==> src/rtl/sim_pattern_pkg.sv <==
// Shared encodings and constants for the DDR FIFO pattern generator.
// Holds pattern modes, FSM states, LFSR taps and checkerboard words.
package sim_pattern_pkg;

  typedef enum logic [1:0] {
    MODE_CNT  = 2'd0,
    MODE_PRBS = 2'd1,
    MODE_WALK = 2'd2,
    MODE_CHK  = 2'd3
  } mode_e;

  typedef enum logic [1:0] {
    ST_IDLE = 2'd0,
    ST_RUN  = 2'd1,
    ST_DONE = 2'd2
  } state_e;

  // Galois form of x^32+x^22+x^2+x+1, shifting right
  localparam logic [31:0] LFSR_TAPS = 32'h80200003;
  localparam logic [31:0] CHK_EVEN  = 32'h55555555;
  localparam logic [31:0] CHK_ODD   = 32'hAAAAAAAA;

  function automatic logic [31:0] lfsr_step(input logic [31:0] s);
    return {1'b0, s[31:1]} ^ (s[0] ? LFSR_TAPS : 32'h0);
  endfunction

endpackage

==> src/rtl/pattern_lfsr32.sv <==
// 32-bit Galois PRBS register: reloads SEED on load, steps once per adv.
// The value held is the word currently presented in PRBS mode.
module pattern_lfsr32
  import sim_pattern_pkg::*;
#(
  parameter logic [31:0] SEED = 32'h1
) (
  input  logic        clk,
  input  logic        rst_n,
  input  logic        load,
  input  logic        adv,
  output logic [31:0] state
);

  always_ff @(posedge clk or negedge rst_n) begin
    if (!rst_n)    state <= SEED;
    else if (load) state <= SEED;
    else if (adv)  state <= lfsr_step(state);
  end

endmodule

==> src/rtl/sim_pattern_gen.sv <==
// Burst pattern source for the DDR FIFO write side (valid/ready, 4 modes).
// Optional SIM_PATTERN_GEN_ERR_INJ_EN adds err_inj to flip bit 0 of one beat.
module sim_pattern_gen
  import sim_pattern_pkg::*;
#(
  parameter int          DATA_W = 32,
  parameter int          LEN_W  = 16,
  parameter logic [31:0] SEED   = 32'h1
) (
  input  logic              clk,
  input  logic              rst_n,
  input  logic              start,
  input  logic              stop,
  input  logic [1:0]        mode,
  input  logic [LEN_W-1:0]  burst_len,
`ifdef SIM_PATTERN_GEN_ERR_INJ_EN
  input  logic              err_inj,
`endif
  output logic [DATA_W-1:0] out_data,
  output logic              out_valid,
  input  logic              out_ready,
  output logic              busy,
  output logic              done,
  output logic [LEN_W-1:0]  beat_cnt
);

  localparam int NB = DATA_W / 8;
  localparam int NW = DATA_W / 32;

  state_e             state_q, state_n;
  logic               start_q, start_p, start_edge;
  logic               launch, accept, last, fin, inj;
  mode_e              mode_r, md;
  logic [LEN_W-1:0]   len_r, beat_inc;
  logic               stop_pend;
  logic [7:0]         cnt_q, cnt_n;
  logic [DATA_W-1:0]  walk_q, walk_n, pat;
  logic               chk_q, chk_n;
  logic [31:0]        lfsr_q, lfsr_n;

  assign start_edge = start_q & ~start_p;
  assign launch     = (state_q == ST_IDLE) && start_edge;
  assign accept     = (state_q == ST_RUN) && out_ready;
  assign beat_inc   = beat_cnt + 1'b1;
  assign last       = (len_r != '0) && (beat_inc == len_r);
  // stop ends the burst only on an accept, so a stalled beat is never dropped
  assign fin        = accept && (last || stop || stop_pend);

  assign busy      = (state_q == ST_RUN);
  assign out_valid = (state_q == ST_RUN);
  assign done      = (state_q == ST_DONE);

  always_ff @(posedge clk or negedge rst_n) begin
    if (!rst_n) state_q <= ST_IDLE;
    else        state_q <= state_n;
  end

  always_comb begin
    state_n = state_q;
    case (state_q)
      ST_IDLE: if (launch) state_n = ST_RUN;
      ST_RUN:  if (fin)    state_n = ST_DONE;
      ST_DONE:             state_n = ST_IDLE;
      default:             state_n = ST_IDLE;
    endcase
  end

  pattern_lfsr32 #(.SEED(SEED)) u_lfsr (
    .clk   (clk),
    .rst_n (rst_n),
    .load  (launch),
    .adv   (accept),
    .state (lfsr_q)
  );

  // Next beat to present: the initial word at launch, else the advanced word
  always_comb begin
    md     = launch ? mode_e'(mode) : mode_r;
    cnt_n  = launch ? 8'd0 : cnt_q + 8'd1;
    walk_n = launch ? {{(DATA_W-1){1'b0}}, 1'b1}
                    : {walk_q[DATA_W-2:0], walk_q[DATA_W-1]};
    chk_n  = launch ? 1'b0 : ~chk_q;
    lfsr_n = launch ? SEED : lfsr_step(lfsr_q);
    pat    = '0;
    case (md)
      MODE_CNT:  pat = {NB{cnt_n}};
      MODE_PRBS: pat = {NW{lfsr_n}};
      MODE_WALK: pat = walk_n;
      MODE_CHK:  pat = {NW{chk_n ? CHK_ODD : CHK_EVEN}};
      default:   pat = '0;
    endcase
  end

`ifdef SIM_PATTERN_GEN_ERR_INJ_EN
  logic err_flag;

  // Corrupt only a beat that will actually be presented after this accept
  assign inj = accept && !fin && (err_flag || err_inj);

  always_ff @(posedge clk or negedge rst_n) begin
    if (!rst_n)       err_flag <= 1'b0;
    else if (launch)  err_flag <= 1'b0;
    else if (inj)     err_flag <= 1'b0;
    else if (err_inj) err_flag <= 1'b1;
  end
`else
  assign inj = 1'b0;
`endif

  always_ff @(posedge clk or negedge rst_n) begin
    if (!rst_n) begin
      start_q   <= 1'b0;
      start_p   <= 1'b0;
      mode_r    <= MODE_CNT;
      len_r     <= '0;
      stop_pend <= 1'b0;
      beat_cnt  <= '0;
      cnt_q     <= 8'd0;
      walk_q    <= '0;
      chk_q     <= 1'b0;
      out_data  <= '0;
    end else begin
      start_q <= start;
      start_p <= start_q;
      if (launch) begin
        mode_r    <= mode_e'(mode);
        len_r     <= burst_len;
        stop_pend <= 1'b0;
        beat_cnt  <= '0;
      end else if (state_q == ST_RUN) begin
        if (accept)         beat_cnt  <= beat_inc;
        if (stop && !accept) stop_pend <= 1'b1;
      end
      if (launch || accept) begin
        cnt_q    <= cnt_n;
        walk_q   <= walk_n;
        chk_q    <= chk_n;
        out_data <= pat ^ {{(DATA_W-1){1'b0}}, inj};
      end
    end
  end

endmodule

==> config.mk <==
export PLATFORM = ihp-sg13g2
export DESIGN_NAME = sim_pattern_gen
export DESIGN_NICKNAME = d
export VERILOG_FILES = /design/src/rtl/sim_pattern_pkg.sv /design/src/rtl/pattern_lfsr32.sv /design/src/rtl/sim_pattern_gen.sv
export SDC_FILE = /design/constraint.sdc
export NUM_CORES = 1
export LEC_CHECK = 0
export ABC_AREA = 1
export ABC_CLOCK_PERIOD_IN_PS = 3300
export BUFFER_PORTS_ARGS = -buffer_cell sg13g2_buf_2
export CORE_AREA = 18 18 177 180
export CTS_BUF_LIST = sg13g2_buf_16
export DETAILED_ROUTE_END_ITERATION = 12
export DIE_AREA = 0 0 195 198
export GPL_TIMING_DRIVEN = 0
export PLACE_DENSITY = 0.71
export RECOVER_POWER = 50
export SETUP_SLACK_MARGIN = 0.5
export SYNTH_ARGS = -nofsm -noshare
export SYNTH_HDL_FRONTEND = slang
export SYNTH_HIERARCHICAL = 1
export SYNTH_SLANG_ARGS = --single-unit
==> constraint.sdc <==
create_clock -name clk -period 3.3 [get_ports clk]
set_input_delay 0.33 -clock clk [delete_from_list [all_inputs] [get_ports clk]]
set_output_delay 0.33 -clock clk [all_outputs]
set_load 0.05 [all_outputs]
Yosys cells after proc, flatten, opt, wreduce, memory -nomap -nowiden
Cells that the tools add are included.
{ "op_classes": {"reduce_logical": 18, "add_sub_neg": 2, "n_mux": 19, "n_eq_ne": 8, "bitwise_logic": 4} }
{ "op_table": {"columns": ["op", "count"], "rows": [
  ["$mux W32", 6],
  ["$pmux W32 S4", 1],
  ["$mux W16", 3],
  ["$xor A31 B32 Y32", 1],
  ["$add A16 B1 Y16 const B", 1],
  ["$eq A16 B16 Y1", 1],
  ["$reduce_bool A16 Y1", 1],
  ["$add A8 B1 Y8 const B", 1],
  ["$mux W8", 1],
  ["$eq A2 B2 Y1 const B", 3],
  ["$mux W2", 3],
  ["$reduce_and A2 Y1", 3],
  ["$reduce_bool A2 Y1", 3],
  ["$logic_and A1 B1 Y1", 5],
  ["$eq A2 B1 Y1 const B", 2],
  ["$logic_not A2 Y1", 2],
  ["$mux W1", 4],
  ["$pmux W2 S2", 1],
  ["$logic_or A1 B1 Y1", 3],
  ["$ne A2 B1 Y1 const B", 1],
  ["$ne A2 B2 Y1 const B", 1],
  ["$not A1 Y1", 2],
  ["$and A1 B1 Y1", 1],
  ["$logic_not A1 Y1", 1]
]} }
{ "word_totals": {"in_bits": 23, "ff_bits": 144, "word_cells": 63} }

Depth between registers and ports, before layout
Gate-level depths: netlist of run 1.
{ "logic_depth": {"ltp_word": 8, "depth_mapped": 19, "depth_no_buf": 18} }

Modules after synthesis
Netlist of run 1, hierarchy kept.
{ "modules_own_cells": {"columns": ["module", "area_each_um2", "cells_per_inst", "instances"], "rows": [
  ["sim_pattern_gen", 10085.7, 627, 1],
  ["pattern_lfsr32", 2378.7, 131, 1]
]} }

Worst setup path after synthesis of run 1
OpenSTA, ideal clock, no wires.
{ "synth_path": {"kind": "register to register", "from": "register beat_cnt[0]", "to": "register state_q[0]", "t_required_ns": 3.178, "t_arrival_ns": 1.772, "stages_incl_launch_ff": 18, "synth_period_minus_slack_ns": 1.894, "setup_slack_ns": 1.406, "setup_time_ns": 0.122, "cell_sequence": "dfrbpq_1 buf_16 nand3_1 nor3_2 nand4_1 nor3_2 nand3_1 nand2_2 nand2b_2 nand2_1 nor2b_2 nand2_2 nor2_2 nand3_1 nand2_1 nand2_2 nand2_2 nand2_2"} }
{ "synth_between": {"elab_chain_len": 8} }
{ "synth_lines": {"columns": ["element", "line", "source"], "rows": [
  ["from (decl)", "sim_pattern_gen.sv:24", "output logic [LEN_W-1:0] beat_cnt"],
  ["from (signal assigned)", "sim_pattern_gen.sv:131", "if (accept) beat_cnt <= beat_inc;"],
  ["$add A16 B1 Y16", "sim_pattern_gen.sv:44", "assign beat_inc = beat_cnt + 1'b1;"],
  ["$eq A16 B16 Y1", "sim_pattern_gen.sv:45", "assign last = (len_r != '0) && (beat_inc == len_r);"],
  ["$logic_and A1 B1 Y1", "sim_pattern_gen.sv:45", null],
  ["$logic_or A1 B1 Y1 (2 in a row)", "sim_pattern_gen.sv:47", "assign fin = accept && (last || stop || stop_pend);"],
  ["$logic_and A1 B1 Y1", "sim_pattern_gen.sv:47", null],
  ["$ne A2 B1 Y1 (no line)", null, null],
  ["$reduce_and A2 Y1 (no line)", null, null],
  ["to (signal assigned)", "sim_pattern_gen.sv:55", "else state_q <= state_n;"],
  ["to (decl)", "sim_pattern_gen.sv:30", "state_e state_q, state_n;"]
]} }
Every way passes these cells.
A chain may end at the register's enable or synchronous reset.

Worst setup path after layout of run 1
{ "layout_path": {"from": "register start_q", "to": "register out_data[25]"} }
{ "layout_between": {"elab_chain_len": 5, "elab_cells_between_ends": 14, "cone_classes": "eq/ne: 3; mux: 7; bitwise: 1; reduce/logical: 3"} }
{ "layout_lines": {"columns": ["element", "line", "source"], "rows": [
  ["from (decl)", "sim_pattern_gen.sv:31", "logic start_q, start_p, start_edge;"],
  ["from (signal assigned)", "sim_pattern_gen.sv:123", "start_q <= start;"],
  ["$and A1 B1 Y1 (*)", "sim_pattern_gen.sv:41", "assign start_edge = start_q & ~start_p;"],
  ["$logic_and A1 B1 Y1 (*)", "sim_pattern_gen.sv:42", "assign launch = (state_q == ST_IDLE) && start_edge;"],
  ["$mux W2 (*)", "sim_pattern_gen.sv:78", "md = launch ? mode_e'(mode) : mode_r;"],
  ["named net md[1]", "sim_pattern_gen.sv:33", "mode_e mode_r, md;"],
  ["$eq A2 B2 Y1, or another cell as far along", "sim_pattern_gen.sv:85", "case (md)"],
  ["$pmux W32 S4 (*)", "sim_pattern_gen.sv:85", null],
  ["to (signal assigned)", "sim_pattern_gen.sv:138", "out_data <= pat ^ {{(DATA_W-1){1'b0}}, inj};"],
  ["to (decl)", "sim_pattern_gen.sv:19", "output logic [DATA_W-1:0] out_data,"]
]} }
Mark *: on every way through the listed nets, which the timed path passes. The rest lies on a longest branch.

==> metrics.txt, run 1 <==
status complete, but fails checks; failing checks max-fanout violations; DR iter-0 viols 374; final WL between 20000 and 30000 µm; vias in the first global route roughly 6100; Worst-Margin Slew 0.4524 ns; worst-path fanout max 8; Clk Latency, worst-skew pair 0.30 ns; WL Metal3 12200 µm; Metal4 usage less than 1%; routed vias/inst 6.288; Critical Path Stages 15; site row count 42; Post-Synthesis Cells between 700 and 800; worst hold path type input port to flip-flop; RSZ-0062 raised after global routing false; largest net degree at the start of global routing 17; Leak Pwr 700.7 nW; sequential fraction of design power 41.0%; Max Clock Freq 425.1 MHz; Post-Route Utilization between 60% and 70%; pins over their fanout limit 1; DRC Markers 0; die height 198 µm; post-synthesis sequential area ratio a little under three fifths; CTS tree built; r2r endpoint out_data[25]$_DFFE_PN0P_; CP required 3.45 ns; die area ~39000 µm²; DIE WIDTH 195 µm; setup TNS 0 ns; clk root buf buf_16; Period minus WS final around 2.4 ns; #FFs+latches synth 144; WP data arrival 2.51 ns; Post-Syn Area 12460 µm²; FF-to-FF Start start_q$_DFF_PN0_; Layout fillers between 1000 and 1500; PortBufs 73; Post-Syn Nets 781; DP HPWL 21160 µm; Metal2 GRT Util 24.97%; CP Launch Type flip-flop; wl on Metal2 roughly 14000 µm; num ports 74; antenna-violating nets left 0; Pwr Density 494.6 nW/µm²; Total Power 7.833 mW; Crit Path Class flip-flop to flip-flop; fin nets 970; via count 6043; Clock Path Buffers 3; gr usage total 9.864%; GRT overflow 0; H-Tree Depth 5; Reg2Reg Depth 15; synth warn 4; RePlAce Congestion 0.4875; antenna cells 0; share of layout cells above drive strength 1 between 10% and 20%; GRT busiest layer Metal2; Fin. Hold Viols 0; postcts setup bufs 0; worst setup path startpoint start_q$_DFF_PN0_; Setup crit end kind flip-flop; Mapped Avg Cell Area 16.44 µm²; Slew HR 81.96%; Comb pwr share 21.7%; CP bufs+invs 8; Clk pwr share between 30% and 40%; peak supply drop roughly 5400 µV; design internal power about 5.7 mW; hold_ws 0.1220 ns; post-route insts no fill a little under 1000; cell family with most CP delay buffers and inverters; Core Box Area 25150 µm²; first-pass GRT wire length 43080 µm; clk sink count around 140; Well Taps 0; Metal4 wire length 1733 µm; reg-to-reg setup timing slack 0.95 ns; hold_buf cts 0; Cell Count Post-Placement about 900; drt pass-1 iters 5; Worst-path clk slew approximately 0.020 ns; WL/cell just under 30 µm; period utilization 71.28%; Net Sw Frac 27.27%; initial antenna violation count 0; initial core utilization 49.57%; max-cap violation count 0; Final Skew 0.01686 ns; post-synthesis cell type count 33; CP endpoint out_data[25]$_DFFE_PN0P_; Metal3 usage 15.07%; NetSw ~2.1 mW; Area Overhead vs Synth 27.05%; post_cts resized 0; slowest CP cell buf_1; Final Setup Violations 0; Inserted Clock Buffers 49; Slew Viols, Final 0; worst stage delay on the critical path ~0.21 ns; Cell Chain, Critical Path nor2b_1, nand2_1, inv_1, buf_2, buf_1, nor2_1, a21oi_1, nand2_1, inv_1, buf_2, buf_1, buf_2, buf_1, a221oi_1, a22oi_1
==> worst reg2reg max path, delay by kind of cell (launching register included) <==
kind | cells | stage delay (ns)
flops | 1 | 0.17
simple gates | 4 | 0.52
buf+inv | 8 | 1.08
compound gates | 3 | 0.47
==> worst min-delay path by stage <==
stage / from / to / slack, ns / cells after the start
finish: start / start_q$_DFF_PN0_ / 0.12 / 1
global route: start / start_q$_DFF_PN0_ / 0.05 / 1
CTS: start / start_q$_DFF_PN0_ / 0.11 / 1
detailed placement: start_q$_DFF_PN0_ / start_p$_DFF_PN0_ / 0.20 / 0
global placement: start_q$_DFF_PN0_ / start_p$_DFF_PN0_ / 0.20 / 0
floorplan: start_q$_DFF_PN0_ / start_p$_DFF_PN0_ / 0.19 / 0
==> kinds of logic after synthesis <==
family	Yosys count	synth area share, %
AO/OA/AOI/OAI	168	13.46
multiplexers	18	2.620
flip-flops	144	56.60
AND/OR/NAND/NOR	269	17.82
buffers and inverters	141	7.409
XOR/XNOR	18	2.096
==> stage by stage <==
stage | cell area [µm²] | worst slack, ns
after CTS | 15910 | 0.9546
after global placement | 13130 | 0.9583
after detailed placement | 13600 | 0.9993
final | 15840 | 0.9477
after floorplan | 12460 | 1.406
after global routing | 15840 | 0.6761
==> final cells by class <==
cell class                 count  area, µm²  share of cell area (%)
inverter                     102      562.5                   3.552
timing repair buffer         138       1061                   6.703
clock buffer                  49       2223                   14.04
sequential                   144       7054                   44.55
clock inverter                16      87.09                  0.5500
multi-input combinational    473       4487                   28.33
buffer                        39      361.1                   2.280
==> registers in the layout, indices dropped and copies added (netlist names), 2 cells and up <==
signal and flops:
beat_cnt 16, u_lfsr/state 32, mode_r 2, out_data 32, state_q 2, walk_q 32
len_r 16, cnt_q 8
==> layout by cell type (no fill, tap or decap) <==
master,instances
dfrbpq_1,144
buf_1,135
nand2_1,127
inv_1,116
o21ai_1,100
nor2_1,55
buf_16,50
buf_2,38
a21oi_1,29
nand3_1,24
a221oi_1,22
mux2_1,18
a22oi_1,15
nor3_1,13
xnor2_1,13
nor2b_1,11
nand2_2,11
nor3_2,5
xor2_1,5
nor4_1,5
nand4_1,4
nor2b_2,3
nand2b_1,3
nand2b_2,2
nor2_2,2
a21o_1,2
nand3b_1,2
buf_4,2
and4_1,1
or2_1,1
inv_4,1
inv_2,1
buf_8,1
==> power groups by stage <==
stage | Sequential, mW | Clock, mW | Combinational, mW
2_1_floorplan | 3.49 | 0 | 0.820
3_3_place_gp | 3.23 | 0 | 1.62
3_5_place_dp | 3.23 | 0 | 1.72
4_1_cts | 3.22 | 2.93 | 1.74
5_1_grt | 3.25 | 3.02 | 1.85
6_report | 3.21 | 2.92 | 1.70
==> synth_stat cells <==
cell	instances	area, µm²
dfrbpq_1	144	7054
nand2_1	127	921.7
inv_1	100	544.3
o21ai_1	100	907.2
nor2_1	55	399.2
buf_1	30	217.7
a21oi_1	29	263.1
nand3_1	24	217.7
a221oi_1	22	319.3
mux2_1	18	326.6
a22oi_1	15	162.7
nor3_1	13	117.9
xnor2_1	13	188.7
nand2_2	11	119.8
nor2b_1	11	99.79
buf_2	5	45.36
nor3_2	5	81.65
nor4_1	5	54.43
xor2_1	5	72.58
nand4_1	4	43.55
nand2b_1	3	27.22
nor2b_2	3	38.10
a21o_1	2	25.40
buf_4	2	29.03
nand2b_2	2	29.03
nand3b_1	2	25.40
nor2_2	2	21.77
and4_1	1	14.52
buf_16	1	45.36
buf_8	1	23.59
inv_2	1	7.258
inv_4	1	10.89
or2_1	1	9.072
==> metal layers <==
metal | vias up | share of wire, %
Metal2 | 2782 | 50
Metal4 | 4 | 6.2
Metal3 | 242 | 43
Metal5 | - | 0.099
Metal1 | 3015 | -
Power figures use the tool's default switching activity.
==> inputs of run 2 (changes only) <==
Settings changed: ABC_AREA 1 to 0, ABC_CLOCK_PERIOD_IN_PS 3300 to 2370, CORE_AREA 18 18 177 180 to 18 18 182 185, DIE_AREA 0 0 195 198 to 0 0 200 203.
Clock period 3.3 ns to 2.37 ns, I/O delays scaled along.
==> run 2 against run 1 <==
  * The run still ends with max-fanout violations unresolved
  * Synthesized cell count grew 0.66%
  * Routed wire length grew 3.0%
  * Register-to-register slack got worse by 0.32 ns
  * Setup slack worse by 0.32 ns
  * Sequential power increased by 36%
  * Clock power increased by 39%
  * Worst hold slack got worse by 0.078 ns
  * Cell count increased by 1.2%
  * Total power up 39%
  * Via count increased by 4.5%
==> metrics.txt, run 2 <==
Post-Syn Nets 786 (was 781); area leader, netlist dfrbpq_1 (unchanged); most frequent cell after synthesis dfrbpq_1 (unchanged); worst hold path type input port to flip-flop (unchanged); Pwr Density 651.4 nW/µm² (was 494.6 nW/µm²); Area Overhead vs Synth 26.00% (was 27.05%); GRT overflow 0 (unchanged); Inserted Clock Buffers 49 (unchanged); Worst-Margin Slew 0.5791 ns (was 0.4524 ns); Final Skew 0.01336 ns (was 0.01686 ns); drt pass-1 iters 5 (unchanged); failing checks max-fanout violations (unchanged); WL/cell 29.80 µm (was 29.30 µm); Layout fillers 1313 (was 1245); Clk Latency, worst-skew pair 0.29 ns (was 0.30 ns); antenna-violating nets left 0 (unchanged); share of layout cells above drive strength 1 14.39% (was 12.07%); pins over their fanout limit 1 (unchanged); PortBufs 73 (unchanged); first-pass GRT wire length 44600 µm (was 43080 µm); WP data arrival 1.89 ns (was 2.51 ns); clk root buf buf_16 (unchanged); CP Launch Type flip-flop (unchanged); peak supply drop 7903 µV (was 5411 µV); DP HPWL 21580 µm (was 21160 µm); Leak Pwr 753.4 nW (was 700.7 nW); #FFs+latches synth 144 (unchanged); die area 40600 µm² (was 38610 µm²); DR iter-0 viols 369 (was 374); Clock Path Buffers 3 (unchanged); top post-synthesis cells by area dfrbpq_1, nand2_1, a22oi_1, a21oi_1, a21oi_2 (was dfrbpq_1, nand2_1, o21ai_1, inv_1, nor2_1); Slew Viols, Final 0 (unchanged); largest net degree at the start of global routing 17 (unchanged); Mapped Avg Cell Area 17.38 µm² (was 16.44 µm²); post-synthesis sequential area ratio 53.22% (was 56.60%); Primary FF master, synth dfrbpq_1 (unchanged); final WL 29000 µm (was 28160 µm); site row count 43 (was 42); CP required 2.51 ns (was 3.45 ns); routed vias/inst 6.488 (was 6.288); initial core utilization 49.83% (was 49.57%); max-cap violation count 0 (unchanged); DIE WIDTH 200 µm (was 195 µm); Post-Syn Area 13260 µm² (was 12460 µm²); fin nets 982 (was 970); antenna cells 0 (unchanged); Final Setup Violations 0 (unchanged); Well Taps 0 (unchanged); Metal2 GRT Util 22.69% (was 24.97%); Metal4 usage 0.2767% (was 0.7186%); Worst-path clk slew 0.02 ns (about the same); Metal3 usage 15.89% (was 15.07%); Synth top cells by count dfrbpq_1, nand2_1, a21oi_1 (was dfrbpq_1, nand2_1, inv_1, o21ai_1, nor2_1); vias in the first global route 6355 (was 6105); Crit Path Class flip-flop to flip-flop (unchanged); via count 6313 (was 6043); setup TNS 0 ns (unchanged); num ports 74 (unchanged); die height 203 µm (was 198 µm); most frequent cells in the layout buf_1, dfrbpq_1, nand2_1, inv_1, a21oi_1 (was dfrbpq_1, buf_1, nand2_1, inv_1, o21ai_1); status complete, but fails checks (unchanged); H-Tree Depth 5 (unchanged); Post-Synthesis Cells 763 (was 758); GRT busiest layer Metal2 (unchanged); worst-path fanout max 8 (unchanged); biggest regs out_data x32, u_lfsr/state x32, walk_q x32 (unchanged); CTS tree built (unchanged); gr usage total 9.560% (was 9.864%); top-area cell type share of the netlist area 53.22% (was 56.60%); RePlAce Congestion 0.5110 (was 0.4875); commonest non-fill, non-tap cell in the layout buf_1 (was dfrbpq_1); DRC Markers 0 (unchanged); period utilization 73.70% (was 71.28%); Period minus WS final 1.747 ns (was 2.352 ns); post-synthesis cell type count 33 (unchanged); Max Clock Freq 572.5 MHz (was 425.1 MHz); initial antenna violation count 0 (unchanged); Slew HR 76.90% (was 81.96%); Setup crit end kind flip-flop (unchanged); Fin. Hold Viols 0 (unchanged); RSZ-0062 raised after global routing false (unchanged); Core Box Area 26600 µm² (was 25150 µm²); Post-Route Utilization 62.79% (was 62.97%); clk sink count 144 (unchanged); synth warn 4 (unchanged)
[run 2: changes by cell type after synthesis, moves of 11 or more]
| cell | previous run | this run |
|---|---|---|
| a21oi_1 | 29 | 58 |
| a21oi_2 | 0 | 29 |
| a221oi_1 | 22 | 10 |
| a22oi_1 | 15 | 52 |
| inv_1 | 100 | 45 |
| nand2b_1 | 3 | 38 |
| nand3_1 | 24 | 13 |
| nor2_1 | 55 | 39 |
| o21ai_1 | 100 | 39 |
[run 2: per-stage QoR]
| stage | cells | cell area (µm²) | hold WS (ns) | setup slack, ns | power (mW) |
|---|---|---|---|---|---|
| after floorplan | 763 | 13260 | 0.2008 | 0.7618 | 6.010 |
| after global placement | 836 | 13920 | 0.2128 | 0.08364 | 6.754 |
| after detailed placement | 905 | 14420 | 0.2116 | 0.2481 | 6.867 |
| after CTS | 970 | 16750 | 0.02948 | 0.5201 | 10.96 |
| after global routing | 973 | 16710 | 0.02767 | 0.5115 | 11.26 |
| final | 973 | 16710 | 0.04361 | 0.6233 | 10.88 |
[run 2: kinds of logic after synthesis]
logic type / after synthesis / share of synthesized area (%)
AOI/OAI and AO/OA: 194 / 15.74
buffers and inverters: 104 / 7.761
muxes: 18 / 2.464
DFF: 144 / 53.22
and+or+nand+nor: 269 / 17.10
xor gates and xnor gates: 34 / 3.723
[run 2: final timing paths]
check                                              from                  endpoint  slack, ns  depth (start not counted)
max in group asynchronous                         rst_n  beat_cnt[10]$_DFFE_PN0P_       1.21                          6
worst max register to register  beat_cnt[0]$_DFFE_PN0P_    state_q[1]$_DFFE_PN0P_       0.62                         10
worst min register to register        start_q$_DFF_PN0_         start_p$_DFF_PN0_       0.22                          0
worst min-delay path                              start         start_q$_DFF_PN0_       0.04                          1
worst max-delay path            beat_cnt[0]$_DFFE_PN0P_    state_q[1]$_DFFE_PN0P_       0.62                         10
min in group asynchronous                         rst_n    walk_q[17]$_DFFE_PN0P_       0.41                          3
[run 2: critical path, cell delays in order (launching register included)]
cell      delay (ns)
dfrbpq_1        0.21
buf_16          0.09
buf_1           0.16
nand3_1         0.12
buf_4           0.11
nor4_2          0.19
buf_2           0.17
nand3_1         0.13
mux2_1          0.19
nand3_1         0.10
o21ai_1         0.12
[run 2: repair_timing]
action | in CTS | in global routing
setup endpoints to repair | 54 | 73
setup buffers | 0 | 3
hold buffers | 0 | 0
resized for setup | 6 | 9
pin swaps | 0 | 1
[run 2: final cells by class]
class                           count  area, µm²  share of cell area [%]
Sequential cell                   144       7054                   42.23
Multi-Input combinational cell    515       5195                   31.10
Timing Repair Buffer              145       1112                   6.658
Inverter                           45      248.6                   1.488
Clock buffer                       49       2223                   13.31
Clock inverter                     16      87.09                  0.5213
Buffer                             59      785.6                   4.703
[run 2: per-layer routing]
layer	part of all wire [%]	vias up	wire length, µm
Metal5	0.24	-	70
Metal4	4.2	4	1207
Metal3	46	198	13240
Metal2	50	2975	14480
Metal1	-	3136	-
[run 2: report_power, final]
group          switching [mW]  internal (mW)
clock network            1.06           3.01
logic                    1.61          0.833
registers               0.263           4.11
==> inputs of run 3 (changes only) <==
Settings changed: ABC_CLOCK_PERIOD_IN_PS 2370 to 1700.
Clock period 2.37 ns to 1.7 ns, I/O delays scaled along.
==> run 3 against run 2 <==
  * The flow still finishes with violations (max-fanout violations)
  * Die area unchanged
  * Clock-buffer cell count unchanged
  * First-iteration DRC count increased by 110%
  * Global-route usage increased by 1.3 points
  * Highest routed layer unchanged
  * Final area increased by 21%
  * Setup slack got worse by 0.47 ns
==> metrics.txt, run 3 (synthesized netlist as in run 2, its figures left out) <==
antenna-violating nets left 0 (unchanged); WL/cell 35.66 µm (was 29.80 µm); slowest CP cell o21ai_1 (was dfrbpq_1); CP Launch Type flip-flop (unchanged); via count 7696 (was 6313); Critical Path Stages 10 (unchanged); Clk Latency, worst-skew pair 0.30 ns (was 0.29 ns); wl on Metal2 19210 µm (was 14480 µm); r2r endpoint out_data[4]$_DFFE_PN0P_ (was state_q[1]$_DFFE_PN0P_); Area Overhead vs Synth 52.17% (was 26.00%); CP required 1.84 ns (was 2.51 ns); Crit Path Class flip-flop to flip-flop (unchanged); Cell Chain, Critical Path buf_2, buf_2, nand2b_1, o21ai_1, buf_1, nand4_1, o21ai_1, a22oi_1, buf_8, a22oi_1 (was buf_16, buf_1, nand3_1, buf_4, nor4_2, buf_2, nand3_1, mux2_1, nand3_1, o21ai_1); num ports 74 (unchanged); site row count 43 (unchanged); Leak Pwr 659.7 nW (was 753.4 nW); vias in the first global route 6726 (was 6355); PortBufs 73 (unchanged); worst hold path type input port to flip-flop (unchanged); initial core utilization 49.83% (unchanged); cell family with most CP delay compound AO/OA/AOI/OAI gates (was simple AND/OR/NAND/NOR gates); Slew Viols, Final 0 (unchanged); Final Setup Violations 0 (unchanged); clk sink count 144 (unchanged); die height 203 µm (unchanged); initial antenna violation count 0 (unchanged); CP endpoint out_data[4]$_DFFE_PN0P_ (was state_q[1]$_DFFE_PN0P_); Clock Path Buffers 3 (unchanged); clk root buf buf_16 (unchanged); Total Power 17.14 mW (was 10.88 mW); Reg2Reg Depth 10 (unchanged); gr usage total 10.83% (was 9.560%); drt pass-1 iters 7 (was 5); WP data arrival 1.69 ns (was 1.89 ns); FF-to-FF Start start_q$_DFF_PN0_ (was beat_cnt[0]$_DFFE_PN0P_); worst setup path startpoint start_q$_DFF_PN0_ (was beat_cnt[0]$_DFFE_PN0P_); GRT overflow 0 (unchanged); largest net degree at the start of global routing 17 (unchanged); status complete, but fails checks (unchanged); Fin. Hold Viols 0 (unchanged); H-Tree Depth 5 (unchanged); period utilization 90.82% (was 73.70%); Hold Startpoint burst_len[7] (was start); commonest non-fill, non-tap cell in the layout buf_1 (unchanged); Pwr Density 849.6 nW/µm² (was 651.4 nW/µm²); DRC Markers 0 (unchanged); failing checks max-fanout violations (unchanged); Layout fillers 909 (was 1313); post-route cell area 20170 µm² (was 16710 µm²); first-pass GRT wire length 50000 µm (was 44600 µm); Final Skew 0.02489 ns (was 0.01336 ns); worst stage delay on the critical path 0.22 ns (was 0.21 ns); Slew HR 88.70% (was 76.90%); Core Box Area 26600 µm² (unchanged); DIE WIDTH 200 µm (unchanged); Inserted Clock Buffers 49 (unchanged); CTS tree built (unchanged); Max Clock Freq 647.7 MHz (was 572.5 MHz); reg-to-reg setup timing slack 0.16 ns (was 0.62 ns); DP Area 14440 µm² (was 14420 µm²); fin nets 1125 (was 982); most frequent cells in the layout buf_1, dfrbpq_1, buf_16, nand2_1, buf_2 (was buf_1, dfrbpq_1, nand2_1, inv_1, a21oi_1); worst-path fanout max 4 (was 8); die area 40600 µm² (unchanged); max-cap violation count 0 (unchanged); Post-Route Utilization 75.83% (was 62.79%); Setup crit end kind flip-flop (unchanged); Well Taps 0 (unchanged); peak supply drop 7730 µV (was 7903 µV); DR iter-0 viols 758 (was 369); routed vias/inst 6.896 (was 6.488); Metal4 wire length 4863 µm (was 1207 µm); biggest regs out_data x32, u_lfsr/state x32, walk_q x32 (unchanged); RSZ-0062 raised after global routing true (was false); share of layout cells above drive strength 1 30.11% (was 14.39%); Period minus WS final 1.544 ns (was 1.747 ns); CP bufs+invs 4 (unchanged); final WL 39800 µm (was 29000 µm); Worst-path clk slew 0.02 ns (about the same); antenna cells 0 (unchanged); WL Metal3 15550 µm (was 13240 µm); DP HPWL 21680 µm (was 21580 µm); pins over their fanout limit 1 (unchanged); hold depth 2 (was 1); RePlAce Congestion 0.4692 (was 0.5110); Worst-Margin Slew 0.2834 ns (was 0.5791 ns); hold_ws 0.09494 ns (was 0.04361 ns)
==> run 3: changes by cell type in the layout (fill, tap and decap cells not counted), moves of 19 or more <==
cell / before / now
buf_1: 151 / 174
buf_8: 6 / 39
a21oi_1: 57 / 38
a21oi_2: 30 / 49
buf_16: 55 / 88
nand2_1: 119 / 81
nand2_2: 2 / 40
buf_2: 38 / 70
==> run 3: cell type report <==
cell class	count	area, µm²	area share [%]
Buffer	59	1399	6.934
Sequential cell	144	7082	35.10
Clock buffer	49	2223	11.02
Multi-Input combinational cell	515	5534	27.43
Timing Repair Buffer	288	3580	17.74
Clock inverter	16	87.09	0.4317
Inverter	45	270.3	1.340
==> run 3: worst min path at each step <==
stage | end | slack, ns
floorplan | start_p$_DFF_PN0_ | 0.20
global placement | start_p$_DFF_PN0_ | 0.21
detailed placement | start_p$_DFF_PN0_ | 0.21
CTS | len_r[10]$_DFFE_PN0P_ | 0.01
global route | len_r[7]$_DFFE_PN0P_ | 0.07
finish | len_r[7]$_DFFE_PN0P_ | 0.09
==> run 3: repair_timing <==
action,CTS,global route
hold buffers,1,15
setup buffers,54,79
endpoints found under the hold margin,1,15
setup endpoints to repair,138,125
resized for setup,147,169
pin swaps,44,61
==> run 3: where the power goes <==
group / internal [mW] / total (mW) / switching (mW)
sequential: 5.74 / 6.16 / 0.417
clock: 4.20 / 5.76 / 1.56
combinational: 2.42 / 5.23 / 2.81
==> run 3: worst register-to-register path, delay by kind of cell, from the launching register on <==
family,cells,stage delay (ns)
flip-flops,1,0.18
buffers and inverters,4,0.41
AND/OR/NAND/NOR,2,0.23
AO/OA/AOI/OAI,4,0.57
==> run 3: per-stage QoR <==
| step | cells | setup TNS (ns) | setup slack (ns) |
|---|---|---|---|
| final | 1116 | 0 | 0.1561 |
| after global routing | 1116 | 0 | 0.02915 |
| after CTS | 1022 | 0 | 0.2401 |
| after detailed placement | 902 | -19.07 | -0.3891 |
| after global placement | 836 | -65.04 | -0.5001 |
| after floorplan | 763 | 0 | 0.2347 |
==> run 3: metal layers <==
layer   share of wire (%)  track usage, %  vias up
Metal1                  -               -     3425
Metal2                 48           26.95     3663
Metal3                 39           16.61      581
Metal4                 12          0.7768       27
Metal5               0.42               0        -
